This design was run with a modified .lib file in place of the original IHP SG13G2 PDK's. Gate delays, capacitances and power were changed (see the excerpt below), so these are not the results of the original IHP SG13G2. The PDK's .lef, .gds and wire RC files are unchanged.

### src/rtl/psg_pkg.sv
// Shared constants for the SN76489-style PSG: byte field positions,
// channel encoding, register addresses and the silent attenuation value.
package psg_pkg;

  // Command byte layout: [7] latch flag, [6:4] register address on latch bytes.
  localparam int LATCH_BIT = 7;
  localparam int REG_MSB   = 6;
  localparam int REG_LSB   = 4;

  // Low nibble of a tone register comes from the latch byte, the rest from data bytes.
  localparam int TONE_LO_BITS = 4;

  localparam int NOISE_CHANNEL = 3;

  typedef enum logic [1:0] {
    CH_TONE0 = 2'd0,
    CH_TONE1 = 2'd1,
    CH_TONE2 = 2'd2,
    CH_NOISE = 2'(NOISE_CHANNEL)
  } chan_e;

  // Register address {R2,R1,R0}: R2R1 = channel, R0 = 1 for attenuation.
  localparam logic [2:0] REG_NOISE = 3'b110;

  localparam logic [3:0] ATTN_SILENT = 4'hF;

  typedef struct packed {
    chan_e ch;
    logic  is_attn;
  } reg_addr_t;

  function automatic reg_addr_t decode_addr(input logic [2:0] addr);
    reg_addr_t r;
    r.ch      = chan_e'(addr[2:1]);
    r.is_attn = addr[0];
    return r;
  endfunction

endpackage

### src/rtl/psg_write_throttle.sv
// Write throttle: holds off host writes for WRITE_CYCLES cycles after each accept.
// Latency: ready/overrun registered (1 cycle); accept_o is wr_en_i & ready_o.
// Backpressure: writes sampled while busy are dropped and flagged on overrun_o.
module psg_write_throttle #(
  parameter int WRITE_CYCLES = 32
) (
  input  logic clk,
  input  logic rst_n,
  input  logic wr_en_i,
  output logic ready_o,
  output logic overrun_o,
  output logic accept_o
);

  localparam int CW = (WRITE_CYCLES > 0) ? $clog2(WRITE_CYCLES + 1) : 1;

  logic [CW-1:0] count_q, count_d;
  logic          ready_q, ready_d;
  logic          overrun_q, overrun_d;

  assign accept_o  = wr_en_i & ready_q;
  assign ready_o   = ready_q;
  assign overrun_o = overrun_q;

  // Reload on accept, otherwise count down to idle; ready tracks the idle state.
  always_comb begin
    count_d = count_q;
    if (accept_o) begin
      count_d = CW'(WRITE_CYCLES);
    end else if (count_q != '0) begin
      count_d = count_q - CW'(1);
    end
    ready_d   = (count_d == '0);
    overrun_d = wr_en_i & ~ready_q;
  end

  // Busy counter and handshake flags.
  always_ff @(posedge clk or negedge rst_n) begin
    if (!rst_n) begin
      count_q   <= '0;
      ready_q   <= 1'b1;
      overrun_q <= 1'b0;
    end else begin
      count_q   <= count_d;
      ready_q   <= ready_d;
      overrun_q <= overrun_d;
    end
  end

endmodule

### src/rtl/psg_register_interface.sv
// PSG host register interface: decodes latch/data bytes into attenuation, tone and noise registers.
// Latency: 1 cycle from accepted write to register/lfsr_reset update.
// Backpressure: ready drops for WRITE_CYCLES cycles after each accept; writes while busy are dropped.
module psg_register_interface
  import psg_pkg::*;
#(
  parameter int NUM_TONES                = 3,
  parameter int ATTENUATION_CONTROL_BITS = 4,
  parameter int FREQUENCY_COUNTER_BITS   = 10,
  parameter int NOISE_CONTROL_BITS       = 3,
  parameter int WRITE_CYCLES             = 32
) (
  input  logic                                         clk,
  input  logic                                         rst_n,
  input  logic [7:0]                                   data_in,
  input  logic                                         wr_en,
  output logic                                         ready,
  output logic                                         overrun,
  output logic [4*ATTENUATION_CONTROL_BITS-1:0]        attn_flat,
  output logic [NUM_TONES*FREQUENCY_COUNTER_BITS-1:0]  tone_freq_flat,
  output logic [NOISE_CONTROL_BITS-1:0]                noise_ctrl,
  output logic                                         lfsr_reset,
  output logic [2:0]                                   latched_reg
);

  localparam int ACB = ATTENUATION_CONTROL_BITS;
  localparam int FCB = FREQUENCY_COUNTER_BITS;
  localparam int NCB = NOISE_CONTROL_BITS;

  logic            accept;
  logic [ACB-1:0]  attn_q [4];
  logic [ACB-1:0]  attn_d [4];
  logic [FCB-1:0]  tone_q [NUM_TONES];
  logic [FCB-1:0]  tone_d [NUM_TONES];
  logic [NCB-1:0]  noise_q, noise_d;
  logic [2:0]      latched_q, latched_d;
  logic            lfsr_q, lfsr_d;
  logic            is_latch;
  logic [2:0]      reg_sel;
  reg_addr_t       addr;

  psg_write_throttle #(
    .WRITE_CYCLES(WRITE_CYCLES)
  ) u_throttle (
    .clk      (clk),
    .rst_n    (rst_n),
    .wr_en_i  (wr_en),
    .ready_o  (ready),
    .overrun_o(overrun),
    .accept_o (accept)
  );

  // Decode the accepted byte: latch bytes carry their own address, data bytes reuse the latched one.
  always_comb begin
    is_latch  = data_in[LATCH_BIT];
    reg_sel   = is_latch ? data_in[REG_MSB:REG_LSB] : latched_q;
    addr      = decode_addr(reg_sel);
    attn_d    = attn_q;
    tone_d    = tone_q;
    noise_d   = noise_q;
    latched_d = latched_q;
    lfsr_d    = 1'b0;
    if (accept) begin
      if (is_latch) begin
        latched_d = reg_sel;
      end
      if (addr.is_attn) begin
        attn_d[addr.ch] = ACB'(data_in[3:0]);
      end else if (reg_sel == REG_NOISE) begin
        noise_d = data_in[NCB-1:0];
        lfsr_d  = 1'b1;
      end else begin
        for (int k = 0; k < NUM_TONES; k++) begin
          if (reg_sel[2:1] == 2'(k)) begin
            if (is_latch) begin
              tone_d[k][TONE_LO_BITS-1:0] = data_in[TONE_LO_BITS-1:0];
            end else begin
              tone_d[k][FCB-1:TONE_LO_BITS] = data_in[FCB-TONE_LO_BITS-1:0];
            end
          end
        end
      end
    end
  end

  // Register file; attenuation resets to silent so nothing sounds before the host programs it.
  always_ff @(posedge clk or negedge rst_n) begin
    if (!rst_n) begin
      for (int k = 0; k < 4; k++) begin
        attn_q[k] <= ACB'(ATTN_SILENT);
      end
      for (int k = 0; k < NUM_TONES; k++) begin
        tone_q[k] <= '0;
      end
      noise_q   <= '0;
      latched_q <= '0;
      lfsr_q    <= 1'b0;
    end else begin
      attn_q    <= attn_d;
      tone_q    <= tone_d;
      noise_q   <= noise_d;
      latched_q <= latched_d;
      lfsr_q    <= lfsr_d;
    end
  end

  for (genvar g = 0; g < 4; g++) begin : g_attn_flat
    assign attn_flat[g*ACB +: ACB] = attn_q[g];
  end

  for (genvar g = 0; g < NUM_TONES; g++) begin : g_tone_flat
    assign tone_freq_flat[g*FCB +: FCB] = tone_q[g];
  end

  assign noise_ctrl  = noise_q;
  assign lfsr_reset  = lfsr_q;
  assign latched_reg = latched_q;

endmodule

### config.mk
export PLATFORM = ihp-sg13g2
export DESIGN_NAME = psg_register_interface
export DESIGN_NICKNAME = d
export VERILOG_FILES = /design/src/rtl/psg_pkg.sv /design/src/rtl/psg_write_throttle.sv /design/src/rtl/psg_register_interface.sv
export SDC_FILE = /design/constraint.sdc
export NUM_CORES = 1
export LEC_CHECK = 0
export BUFFER_PORTS_ARGS = -buffer_cell sg13g2_buf_1
export CORE_ASPECT_RATIO = 0.6
export CORE_MARGIN = 24
export CORE_UTILIZATION = 57
export DETAILED_ROUTE_END_ITERATION = 10
export GPL_TIMING_DRIVEN = 0
export LIB_FILES = /design/modified/sg13g2_stdcell_typ_1p20V_25C.lib
export MAX_ROUTING_LAYER = Metal4
export PLACE_DENSITY_LB_ADDON = 0.25
export SLEW_MARGIN = 40
export SYNTH_ARGS = -nofsm -noshare
export SYNTH_HDL_FRONTEND = slang
export SYNTH_SLANG_ARGS = --single-unit
### constraint.sdc
create_clock -name clk -period 1.95 [get_ports clk]
set_input_delay 0.39 -clock clk [delete_from_list [all_inputs] [get_ports clk]]
set_output_delay 0.39 -clock clk [all_outputs]
set_load 0.03 [all_outputs]
### ihp-sg13g2_excerpts/config.mk
# From ihp-sg13g2/config.mk (excerpt)
# A value set with ?= is a default, which the design's own settings replace.
export DONT_USE_CELLS += \
sg13g2_lgcp_1 \
sg13g2_sighold \
sg13g2_slgcp_1 \
sg13g2_dfrbp_2
export CORE_MARGIN ?= 17.5
export PLACE_DENSITY ?= 0.65
export MIN_ROUTING_LAYER    ?= Metal2
export MAX_ROUTING_LAYER    ?= Metal5
### ihp-sg13g2_excerpts/tech.lef
# From ihp-sg13g2/lef/sg13g2_tech.lef (excerpt)
LAYER Metal1
  TYPE ROUTING ;
  DIRECTION HORIZONTAL ;
  PITCH 0.42 ;
  WIDTH 0.16 ;
END Metal1
LAYER Metal2
  TYPE ROUTING ;
  DIRECTION VERTICAL ;
  PITCH 0.48 ;
  WIDTH 0.20 ;
END Metal2
LAYER Metal3
  TYPE ROUTING ;
  DIRECTION HORIZONTAL ;
  PITCH 0.42 ;
  WIDTH 0.20 ;
END Metal3
LAYER Metal4
  TYPE ROUTING ;
  DIRECTION VERTICAL ;
  PITCH 0.48 ;
  WIDTH 0.20 ;
END Metal4
LAYER Metal5
  TYPE ROUTING ;
  DIRECTION HORIZONTAL ;
  PITCH 0.42 ;
  WIDTH 0.20 ;
END Metal5
# From ihp-sg13g2/lef/sg13g2_stdcell.lef (excerpt)
SITE CoreSite
  CLASS CORE ;
  SIZE 0.48 BY 3.78 ;
END CoreSite
### ihp-sg13g2_excerpts/setRC.tcl
# From ihp-sg13g2/setRC.tcl (excerpt)
# kohm/um and pF/um, for estimates until the routed wires are extracted.
set_layer_rc -layer Metal2 -resistance 2.53519E-03 -capacitance 1.69121E-04
set_layer_rc -layer Metal3 -resistance 1.54329E-03 -capacitance 1.82832E-04
set_layer_rc -layer Metal4 -resistance 6.31424E-04 -capacitance 1.66454E-04
set_layer_rc -layer Metal5 -resistance 6.84051E-04 -capacitance 8.57431E-05
set_wire_rc -signal -resistance 2.07259E-03 -capacitance 1.73072E-04
set_wire_rc -clock -resistance 2.48603E-03 -capacitance 1.44812E-04
### ihp-sg13g2_excerpts/modified/cells.lib
/* modified .lib: these are not the original PDK's values */
/* An excerpt, not the whole library; the values are the modified ones that the flow read. It holds,
   for a selection of cell families, the type with the most total area after synthesis. It also
   covers part of the worst setup path after layout. Some of that path's arcs have their delay
   table, with only the index points near the path's slews and loads. The other tables are samples,
   cut to their first index points. Everything else is left out. */
/* /design/modified/sg13g2_stdcell_typ_1p20V_25C.lib (modified) */
library (sg13g2_stdcell_typ_1p20V_25C) {
  delay_model : table_lookup;
  capacitive_load_unit (1,pf);
  leakage_power_unit : "1pW";
  time_unit : "1ns";
  voltage_unit : "1V";
  input_threshold_pct_fall : 50;
  input_threshold_pct_rise : 50;
  nom_voltage : 1.2;
  output_threshold_pct_fall : 50;
  output_threshold_pct_rise : 50;
  slew_lower_threshold_pct_fall : 20;
  slew_lower_threshold_pct_rise : 20;
  slew_upper_threshold_pct_fall : 80;
  slew_upper_threshold_pct_rise : 80;
  power_lut_template (POWER_7x7ds1) {
    variable_1 : input_transition_time;
    variable_2 : total_output_net_capacitance;
  }
  lu_table_template (TIMING_DELAY_7x7ds1) {
    variable_1 : input_net_transition;
    variable_2 : total_output_net_capacitance;
  }
  power_lut_template (passive_POWER_7x1ds1) {
    variable_1 : input_transition_time;
  }
  cell (sg13g2_a21oi_1) {
    area : 9.072;
    cell_leakage_power : 259.863;
    pin (Y) {
      direction : "output";
      function : "!((A1*A2)+B1)";
      timing () {
        related_pin : "A1";
        timing_sense : negative_unate;
        timing_type : combinational;
        cell_rise (TIMING_DELAY_7x7ds1) {
          index_1 ("0.0186, 0.0966, 0.174");
          index_2 ("0.001, 0.0234");
          values ( \
            "0.041281, 0.157259", \
            "0.0639301, 0.185823", \
            "0.0763282, 0.209838" \
          );
        }
      }
    }
    pin (A1) {
      direction : "input";
      capacitance : 0.00313448;
      rise_capacitance : 0.00310536;
      fall_capacitance : 0.0031636;
    }
    pin (A2) {
      direction : "input";
      capacitance : 0.00317147;
      rise_capacitance : 0.00321965;
      fall_capacitance : 0.00312329;
    }
    pin (B1) {
      direction : "input";
      capacitance : 0.00299342;
      rise_capacitance : 0.00306675;
      fall_capacitance : 0.0029201;
    }
  }
  cell (sg13g2_and2_1) {
    area : 9.072;
    cell_leakage_power : 298.614;
    pin (X) {
      direction : "output";
      function : "(A*B)";
      timing () {
        related_pin : "A";
        timing_sense : positive_unate;
        timing_type : combinational;
        cell_rise (TIMING_DELAY_7x7ds1) {
          index_1 ("0.0186, 0.0966");
          index_2 ("0.001, 0.0234");
          values ( \
            "0.0470712, 0.0959082", \
            "0.0699259, 0.119454" \
          );
        }
      }
    }
    pin (A) {
      direction : "input";
      capacitance : 0.00239001;
      rise_capacitance : 0.00239171;
      fall_capacitance : 0.0023883;
    }
    pin (B) {
      direction : "input";
      capacitance : 0.00238395;
      rise_capacitance : 0.00243413;
      fall_capacitance : 0.00233378;
    }
  }
  cell (sg13g2_buf_1) {
    area : 7.2576;
    pin (X) {
      direction : "output";
      function : "A";
      timing () {
        related_pin : "A";
        timing_sense : positive_unate;
        timing_type : combinational;
        cell_rise (TIMING_DELAY_7x7ds1) {
          index_1 ("0.0966, 0.174");
          index_2 ("0.001, 0.0234, 0.039, 0.0648");
          values ( \
            "0.0755066, 0.135797, 0.175516, 0.240868", \
            "0.0944471, 0.155409, 0.195052, 0.260514" \
          );
        }
      }
    }
    pin (A) {
      direction : "input";
      capacitance : 0.00230866;
      rise_capacitance : 0.00233858;
      fall_capacitance : 0.00227873;
    }
  }
  cell (sg13g2_buf_4) {
    area : 14.5152;
    cell_leakage_power : 425.066;
    pin (X) {
      direction : "output";
      function : "A";
    }
    pin (A) {
      direction : "input";
      capacitance : 0.00377619;
      rise_capacitance : 0.00393638;
      fall_capacitance : 0.00361601;
    }
  }
  cell (sg13g2_dfrbpq_1) {
    area : 48.9888;
    cell_leakage_power : 602.409;
    pin (Q) {
      direction : "output";
      function : "IQ";
      timing () {
        related_pin : "CLK";
        timing_sense : non_unate;
        timing_type : rising_edge;
        cell_rise (TIMING_DELAY_7x7ds1) {
          index_1 ("0.0186, 0.0966, 0.174");
          index_2 ("0.0234, 0.039");
          values ( \
            "0.245927, 0.294008", \
            "0.288269, 0.336479", \
            "0.316628, 0.364825" \
          );
        }
      }
    }
    pin (CLK) {
      direction : "input";
      capacitance : 0.00290816;
      rise_capacitance : 0.00311782;
      fall_capacitance : 0.00266357;
      internal_power () {
        rise_power (passive_POWER_7x1ds1) {
          index_1 ("0.0186, 0.0966, 0.174");
          values ( \
            "0.0171225, 0.0165238, 0.0165647" \
          );
        }
      }
    }
    pin (D) {
      direction : "input";
      capacitance : 0.0014906;
      rise_capacitance : 0.00148001;
      fall_capacitance : 0.00150121;
    }
    pin (RESET_B) {
      direction : "input";
      capacitance : 0.00534099;
      rise_capacitance : 0.00535142;
      fall_capacitance : 0.0053323;
    }
    ff (IQ,IQN) {
      clear : "RESET_B'";
      clocked_on : "CLK";
      next_state : "D";
    }
  }
  cell (sg13g2_inv_1) {
    area : 5.4432;
    cell_leakage_power : 101.435;
    pin (Y) {
      direction : "output";
      function : "!(A)";
      timing () {
        related_pin : "A";
        timing_sense : negative_unate;
        timing_type : combinational;
        cell_rise (TIMING_DELAY_7x7ds1) {
          index_1 ("0.0186, 0.0966, 0.174");
          index_2 ("0.001, 0.0234");
          values ( \
            "0.0187139, 0.0772562", \
            "0.0362484, 0.115915", \
            "0.045008, 0.146537" \
          );
        }
      }
    }
    pin (A) {
      direction : "input";
      capacitance : 0.00324022;
      rise_capacitance : 0.0032987;
      fall_capacitance : 0.00318175;
    }
  }
  cell (sg13g2_mux2_1) {
    area : 18.144;
    cell_leakage_power : 293.143;
    pin (X) {
      direction : "output";
      function : "(!S*A0)+(S*A1)";
      timing () {
        related_pin : "A0";
        timing_sense : positive_unate;
        timing_type : combinational;
        cell_rise (TIMING_DELAY_7x7ds1) {
          index_1 ("0.0186, 0.0966, 0.174");
          index_2 ("0.001, 0.0234, 0.039");
          values ( \
            "0.0878716, 0.166418, 0.21579", \
            "0.127371, 0.206288, 0.255768", \
            "0.154251, 0.234161, 0.283799" \
          );
        }
      }
      internal_power () {
        related_pin : "S";
        rise_power (POWER_7x7ds1) {
          index_1 ("0.0186, 0.0966");
          index_2 ("0.001, 0.0234");
          values ( \
            "0.0127982, 0.0133349", \
            "0.0126695, 0.0131789" \
          );
        }
      }
    }
    pin (A0) {
      direction : "input";
      capacitance : 0.00211322;
      rise_capacitance : 0.00214549;
      fall_capacitance : 0.00208094;
    }
    pin (A1) {
      direction : "input";
      capacitance : 0.0021923;
      rise_capacitance : 0.00222444;
      fall_capacitance : 0.00216016;
    }
    pin (S) {
      direction : "input";
      capacitance : 0.00383824;
      rise_capacitance : 0.00387341;
      fall_capacitance : 0.00380306;
    }
  }
  cell (sg13g2_nand2_1) {
    area : 7.2576;
    cell_leakage_power : 93.4324;
    pin (Y) {
      direction : "output";
      function : "!(A*B)";
      timing () {
        related_pin : "A";
        timing_sense : negative_unate;
        timing_type : combinational;
        cell_rise (TIMING_DELAY_7x7ds1) {
          index_1 ("0.0186, 0.0966, 0.174");
          index_2 ("0.001, 0.0234, 0.039");
          values ( \
            "0.0249898, 0.0955463, 0.143106", \
            "0.0480762, 0.142464, 0.19172", \
            "0.0595972, 0.179639, 0.234777" \
          );
        }
      }
    }
    pin (A) {
      direction : "input";
      capacitance : 0.00225103;
      rise_capacitance : 0.00228356;
      fall_capacitance : 0.00221849;
    }
    pin (B) {
      direction : "input";
      capacitance : 0.00232293;
      rise_capacitance : 0.0024149;
      fall_capacitance : 0.00223096;
    }
  }
  cell (sg13g2_nor2_1) {
    area : 7.2576;
    cell_leakage_power : 187.407;
    pin (Y) {
      direction : "output";
      function : "!(A+B)";
      timing () {
        related_pin : "A";
        timing_sense : negative_unate;
        timing_type : combinational;
        cell_rise (TIMING_DELAY_7x7ds1) {
          index_1 ("0.0186, 0.0966");
          index_2 ("0.001, 0.0234, 0.039");
          values ( \
            "0.0293635, 0.121042, 0.183887", \
            "0.0459274, 0.142828, 0.205885" \
          );
        }
      }
    }
    pin (A) {
      direction : "input";
      capacitance : 0.00240214;
      rise_capacitance : 0.00237962;
      fall_capacitance : 0.00242465;
    }
    pin (B) {
      direction : "input";
      capacitance : 0.00230606;
      rise_capacitance : 0.00236429;
      fall_capacitance : 0.00224782;
    }
  }
  cell (sg13g2_o21ai_1) {
    area : 9.072;
    cell_leakage_power : 139.304;
    pin (Y) {
      direction : "output";
      function : "!((A1+A2)*B1)";
      timing () {
        related_pin : "A1";
        timing_sense : negative_unate;
        timing_type : combinational;
        cell_rise (TIMING_DELAY_7x7ds1) {
          index_1 ("0.0186, 0.0966, 0.174");
          index_2 ("0.001, 0.0234, 0.039");
          values ( \
            "0.0541416, 0.181138, 0.268097", \
            "0.0772321, 0.207386, 0.294574", \
            "0.092246, 0.22985, 0.317357" \
          );
        }
      }
      internal_power () {
        related_pin : "B1";
        rise_power (POWER_7x7ds1) {
          index_1 ("0.0186, 0.0966");
          index_2 ("0.001, 0.0234");
          values ( \
            "0.00188149, 0.00245205", \
            "0.0017111, 0.00218983" \
          );
        }
      }
    }
    pin (A1) {
      direction : "input";
      capacitance : 0.0032704;
      rise_capacitance : 0.00336025;
      fall_capacitance : 0.00318055;
    }
    pin (A2) {
      direction : "input";
      capacitance : 0.00324038;
      rise_capacitance : 0.00342171;
      fall_capacitance : 0.00305905;
    }
    pin (B1) {
      direction : "input";
      capacitance : 0.00311334;
      rise_capacitance : 0.00320063;
      fall_capacitance : 0.00302605;
    }
  }
  cell (sg13g2_or4_2) {
    area : 16.3296;
    cell_leakage_power : 338.469;
    pin (X) {
      direction : "output";
      function : "(A+B+C+D)";
      timing () {
        related_pin : "A";
        timing_sense : positive_unate;
        timing_type : combinational;
        cell_rise (TIMING_DELAY_7x7ds1) {
          index_1 ("0.0186, 0.0966");
          index_2 ("0.001, 0.0468");
          values ( \
            "0.0629491, 0.124203", \
            "0.0997102, 0.161167" \
          );
        }
      }
    }
    pin (A) {
      direction : "input";
      capacitance : 0.00241384;
      rise_capacitance : 0.00242388;
      fall_capacitance : 0.0024038;
    }
    pin (B) {
      direction : "input";
      capacitance : 0.00234542;
      rise_capacitance : 0.00237561;
      fall_capacitance : 0.00231524;
    }
    pin (C) {
      direction : "input";
      capacitance : 0.00231569;
      rise_capacitance : 0.00236149;
      fall_capacitance : 0.00226989;
    }
    pin (D) {
      direction : "input";
      capacitance : 0.00223538;
      rise_capacitance : 0.0023342;
      fall_capacitance : 0.00213656;
    }
  }
}
(results with the modified .lib)
# Cells and area after synthesis, for the excerpt's cell types
[synth_cells_by_type]
columns = ["lib_cell", "count", "area_um2"]
rows = [
  ["dfrbpq_1", 61, 2988.3],
  ["mux2_1", 29, 526.2],
  ["o21ai_1", 27, 244.9],
  ["nand2_1", 30, 217.7],
  ["inv_1", 25, 136.1],
  ["nor2_1", 5, 36.3],
  ["buf_4", 2, 29.0],
  ["a21oi_1", 3, 27.2],
  ["and2_1", 3, 27.2],
  ["or4_2", 1, 16.3],
  ["buf_1", 1, 7.3],
  ["other types (19)", 32, 386.4],
  ["total", 219, 4643.0],
]

# Worst setup path after layout, arc by arc
# Loads are pin plus wire capacitance. Wire resistance can move a delay away from a plain table lookup.
[layout_launch]
path_type = "register -> output"
launch_clock_arrival_ns = 0.2973
[layout_path_arcs]
columns = ["lib_cell", "arc", "edges", "input_wire_delay_ns", "input_slew_ns", "fanout", "load_pF", "arc_delay_ns", "t_out_ns"]
rows = [
  ["dfrbpq_1", "CLK->Q", "rise->rise", 0.0000, 0.0275, 7, 0.0345, 0.2848, 0.5821],
  ["buf_1", "A->X", "rise->rise", 0.0001, 0.1611, 1, 0.0342, 0.1792, 0.7614],
]
[layout_path_end]
arrival_ns = 0.7619
required_time_ns = 1.5600
setup_slack_ns = 0.7981

(results with the modified .lib)
==> tab_implementation.tex <==
\begin{tabular}{lr}
\hline
Metric & Value \\
\hline
\multicolumn{2}{l}{\textbf{Timing}} \\
Maximum achievable frequency & 868 MHz \\
Relative slew slack & about nine tenths \\
Max-fanout violation count & 1 \\
Clock tree skew after final layout & 0.00432 ns \\
Setup repair after global routing missed its margin & no \\
Endpoints failing hold & 0 \\
Pins Over Slew Limit & 0 \\
Final critical path time including I/O delays and setup & around 1.2 ns \\
Post-route setup slack & 0.798 ns \\
Worst Tran Pin Value & 0.230 ns \\
Total of endpoints with negative setup slack in the final report & 0 \\
Final period util & 59.1\% \\
\multicolumn{2}{l}{\textbf{Route}} \\
Vias & 1874 \\
DRC violation count after routing & 0 \\
Wirelength, routed & 9150 microns \\
Routed wire length per instance & around 28 microns \\
1st-pass router iterations & 4 \\
Vias per std cell & around 5.8 \\
Count of routing violations after the opening detailed-route iteration & 85 \\
Number of nets with antenna violations after routing & 0 \\
\multicolumn{2}{l}{\textbf{Global route}} \\
Total overflow reported by the global router & 0 \\
Antenna violations before repair & 0 \\
Maximum number of pins on one net before global-route repair & 17 \\
First-pass GRT wire length & around 14000 microns \\
Total routing resource utilization after global routing & 9.37\% \\
Vias in the first global route & 2037 \\
\multicolumn{2}{l}{\textbf{Die}} \\
Height of the chip & 118 microns \\
Top Ports & 66 \\
\# rows & 17 \\
Starting Density & between 60\% and 70\% \\
Placeable core region & 0.00746 sq mm \\
Tap cells & 0 \\
Die Footprint & between 0.015 and 0.02 sq mm \\
Chip Width & 165 microns \\
\multicolumn{2}{l}{\textbf{Synth}} \\
Area of the mapped netlist & 0.00464 sq mm \\
Biggest area contributors in the synthesized netlist & sg13g2\_dfrbpq\_1 (64\%), sg13g2\_mux2\_1 (11\%), sg13g2\_o21ai\_1 (5.3\%), sg13g2\_nand2\_1 (4.7\%), sg13g2\_inv\_1 (2.9\%) \\
Synth Area per Inst & 21.2 sq um \\
Flip-flop and latch count after synthesis & 61 \\
Synthesized Nets & between 200 and 250 \\
Synth top area share & 64.4\% \\
Cell type with the largest total area after synthesis & sg13g2\_dfrbpq\_1 \\
Post-synth cell types & 30 \\
Fraction of the yosys area taken by sequential cells & between 60 and 70\% \\
Warnings, synthesis & 1 \\
Syn Inst Count & 219 \\
\multicolumn{2}{l}{\textbf{Worst setup path}} \\
Critical path endpoint category & primary output \\
Nature of the critical path startpoint & flip-flop \\
Critical path data required time & 1.56 ns \\
Critical Path Slowest Stage Cell & sg13g2\_dfrbpq\_1 \\
Setup slack on the worst flop-to-flop path & 0.89 ns \\
Worst Path Buf+Inv & 1 \\
Arr. time, crit path & 0.76 ns \\
Maximum fanout along the worst path & 7 \\
Crit path largest cell delay & 0.28 ns \\
Type of the worst setup path & reg2out \\
Kind of cell adding the most delay to the critical path & flip-flops \\
Worst-path cell chain & buf\_1 \\
\multicolumn{2}{l}{\textbf{Place}} \\
Setup Slack @ Placement & 0.522 ns \\
Final weighted congestion of routability-driven global placement & about 0.62 \\
Placed wire-length estimate & between 7000 and 8000 microns \\
Count of buffers inserted at the top-level ports & 65 \\
\multicolumn{2}{l}{\textbf{Clocking}} \\
Total CTS buffers & 17 \\
CTS root buffer & sg13g2\_buf\_4 \\
Max Root-Sink Buffers & 2 \\
CTS tree & built \\
Number of buffers inserted to repair setup after CTS & 0 \\
Number of gates resized after CTS & 0 \\
\# H-tree levels & 4 \\
Clock slew at the register clock pins of the worst setup and hold paths & 0.03 ns \\
CTS Hold Bufs & 0 \\
Skew-Pair Late Insertion Delay & roughly 0.30 ns \\
Clk sink count & 61 \\
\multicolumn{2}{l}{\textbf{Power and ir drop}} \\
IR drop worst, VDD & 34200 uV \\
Leakage power & 220 nW \\
Total power density per cell area & 1160 mW/mm\^{}2 \\
\multicolumn{2}{l}{\textbf{Layout}} \\
Share of layout cells above drive strength 1 & 9.63\% \\
Number of fill cells in the layout & a little over 300 \\
Area overhead of the layout relative to synthesis & 21.8\% \\
Number of nets in the final layout & 332 \\
Max reg flops & 30 \\
Antenna Cells & 0 \\
Fraction of the core area covered by cells at the end of the flow & 75.7\% \\
\multicolumn{2}{l}{\textbf{Outcome}} \\
Failing checks & fanout limit \\
Outcome & complete, but fails checks \\
\multicolumn{2}{l}{\textbf{Run}} \\
Max-capacitance violation count & 0 \\
\multicolumn{2}{l}{\textbf{Worst hold path}} \\
Class of the most critical hold timing path & in2reg \\
\hline
\end{tabular}
final cells by class:
cell class              instances  area (sq um)  area share, %
inverters                      25           136           2.41
flip-flops and latches         61          2990           52.9
plain buffers                   7          87.1           1.54
clock buffers                  17           392           6.93
clock inverters                 3          16.3          0.289
repair buffers                 83           602           10.7
multi-input cells             126          1430           25.3
per-layer routing:
layer | share of wire, % | routed length, microns | track usage, %
Metal2 | 49 | 4480 | 15.8
Metal3 | 50 | 4590 | 11.7
Metal4 | 0.83 | 76 | 0
Metal5 | 0 | 0 | -
cell families after synthesis:
group | after synthesis | synth area share, %
AND/OR/NAND/NOR | 63 | 12.5
AO/OA/AOI/OAI | 33 | 6.60
flip-flops | 61 | 64.4
buffers and inverters | 32 | 4.81
multiplexers | 30 | 11.8
worst register-to-register path, delay by kind of cell (launching register included):
kind	cells	stage delay, ns
buf+inv	2	0.22
flops	1	0.24
compound gates	1	0.12
simple gates	2	0.15
mux	1	0.19
through the flow:
step / cell area [sq um] / hold slack [ns] / setup TNS, ns / instances / total power, mW
after CTS: 5650 / 0.276 / 0 / 322 / 6.59
final: 5650 / 0.280 / 0 / 322 / 6.56
after global routing: 5650 / 0.273 / 0 / 322 / 6.77
after detailed placement: 5250 / 0.290 / 0 / 302 / 5.07
after global placement: 5110 / 0.286 / -3.20 / 284 / 5.03
after floorplan: 4640 / 0.277 / 0 / 219 / 4.58
where the power goes:
group | total [mW] | switching (mW) | internal, mW
logic | 1.26 | 0.670 | 0.588
registers | 3.77 | 0.167 | 3.61
clock network | 1.53 | 0.355 | 1.17
total | 6.56 | 1.19 | 5.37
cell usage after synthesis:
library cell and number:
sg13g2_nor2b_1 3, sg13g2_or3_2 1, sg13g2_and2_2 1, sg13g2_nand4_1 2, sg13g2_a22oi_1 2, sg13g2_a21o_1 1
sg13g2_o21ai_1 27, sg13g2_nor2_1 5, sg13g2_buf_1 1, sg13g2_nor4_2 1, sg13g2_nor3_1 3, sg13g2_buf_4 2
sg13g2_nand2b_1 3, sg13g2_nand3_1 1, sg13g2_nand2_1 30, sg13g2_inv_1 25, sg13g2_nor2b_2 1, sg13g2_buf_2 3
sg13g2_mux2_2 1, sg13g2_or4_1 1, sg13g2_and2_1 3, sg13g2_or4_2 1, sg13g2_nand2b_2 2, sg13g2_a21oi_1 3
sg13g2_and4_1 1, sg13g2_and3_1 1, sg13g2_nand3b_1 3, sg13g2_mux2_1 29, sg13g2_buf_8 1, sg13g2_dfrbpq_1 61
placed cells by master, fill, tap and decap left out:
master            n
sg13g2_a21o_1     1
sg13g2_a21oi_1    3
sg13g2_a22oi_1    2
sg13g2_and2_1     3
sg13g2_and2_2     1
sg13g2_and3_1     1
sg13g2_and4_1     1
sg13g2_buf_1     84
sg13g2_buf_2      3
sg13g2_buf_4      3
sg13g2_buf_8     17
sg13g2_dfrbpq_1  61
sg13g2_inv_1     28
sg13g2_mux2_1    29
sg13g2_mux2_2     1
sg13g2_nand2_1   30
sg13g2_nand2b_1   3
sg13g2_nand2b_2   2
sg13g2_nand3_1    1
sg13g2_nand3b_1   3
sg13g2_nand4_1    2
sg13g2_nor2_1     5
sg13g2_nor2b_1    3
sg13g2_nor2b_2    1
sg13g2_nor3_1     3
sg13g2_nor4_2     1
sg13g2_o21ai_1   27
sg13g2_or3_2      1
sg13g2_or4_1      1
sg13g2_or4_2      1
worst paths after layout:
| kind | startpoint | end | cells after the start |
|---|---|---|---|
| worst max-delay path | latched_reg[2] | latched_reg[2] | 1 |
| worst min-delay path | wr_en | u_throttle.overrun_o | 2 |
| worst max register to register | u_throttle.ready_o | attn_flat[1] | 6 |
| worst min register to register | tone_freq_flat[14] | tone_freq_flat[14] | 2 |
| max in group asynchronous | rst_n | attn_flat[3] | 4 |
| min in group asynchronous | rst_n | tone_freq_flat[13] | 2 |
Note: power is estimated with default switching activity, not from simulation.
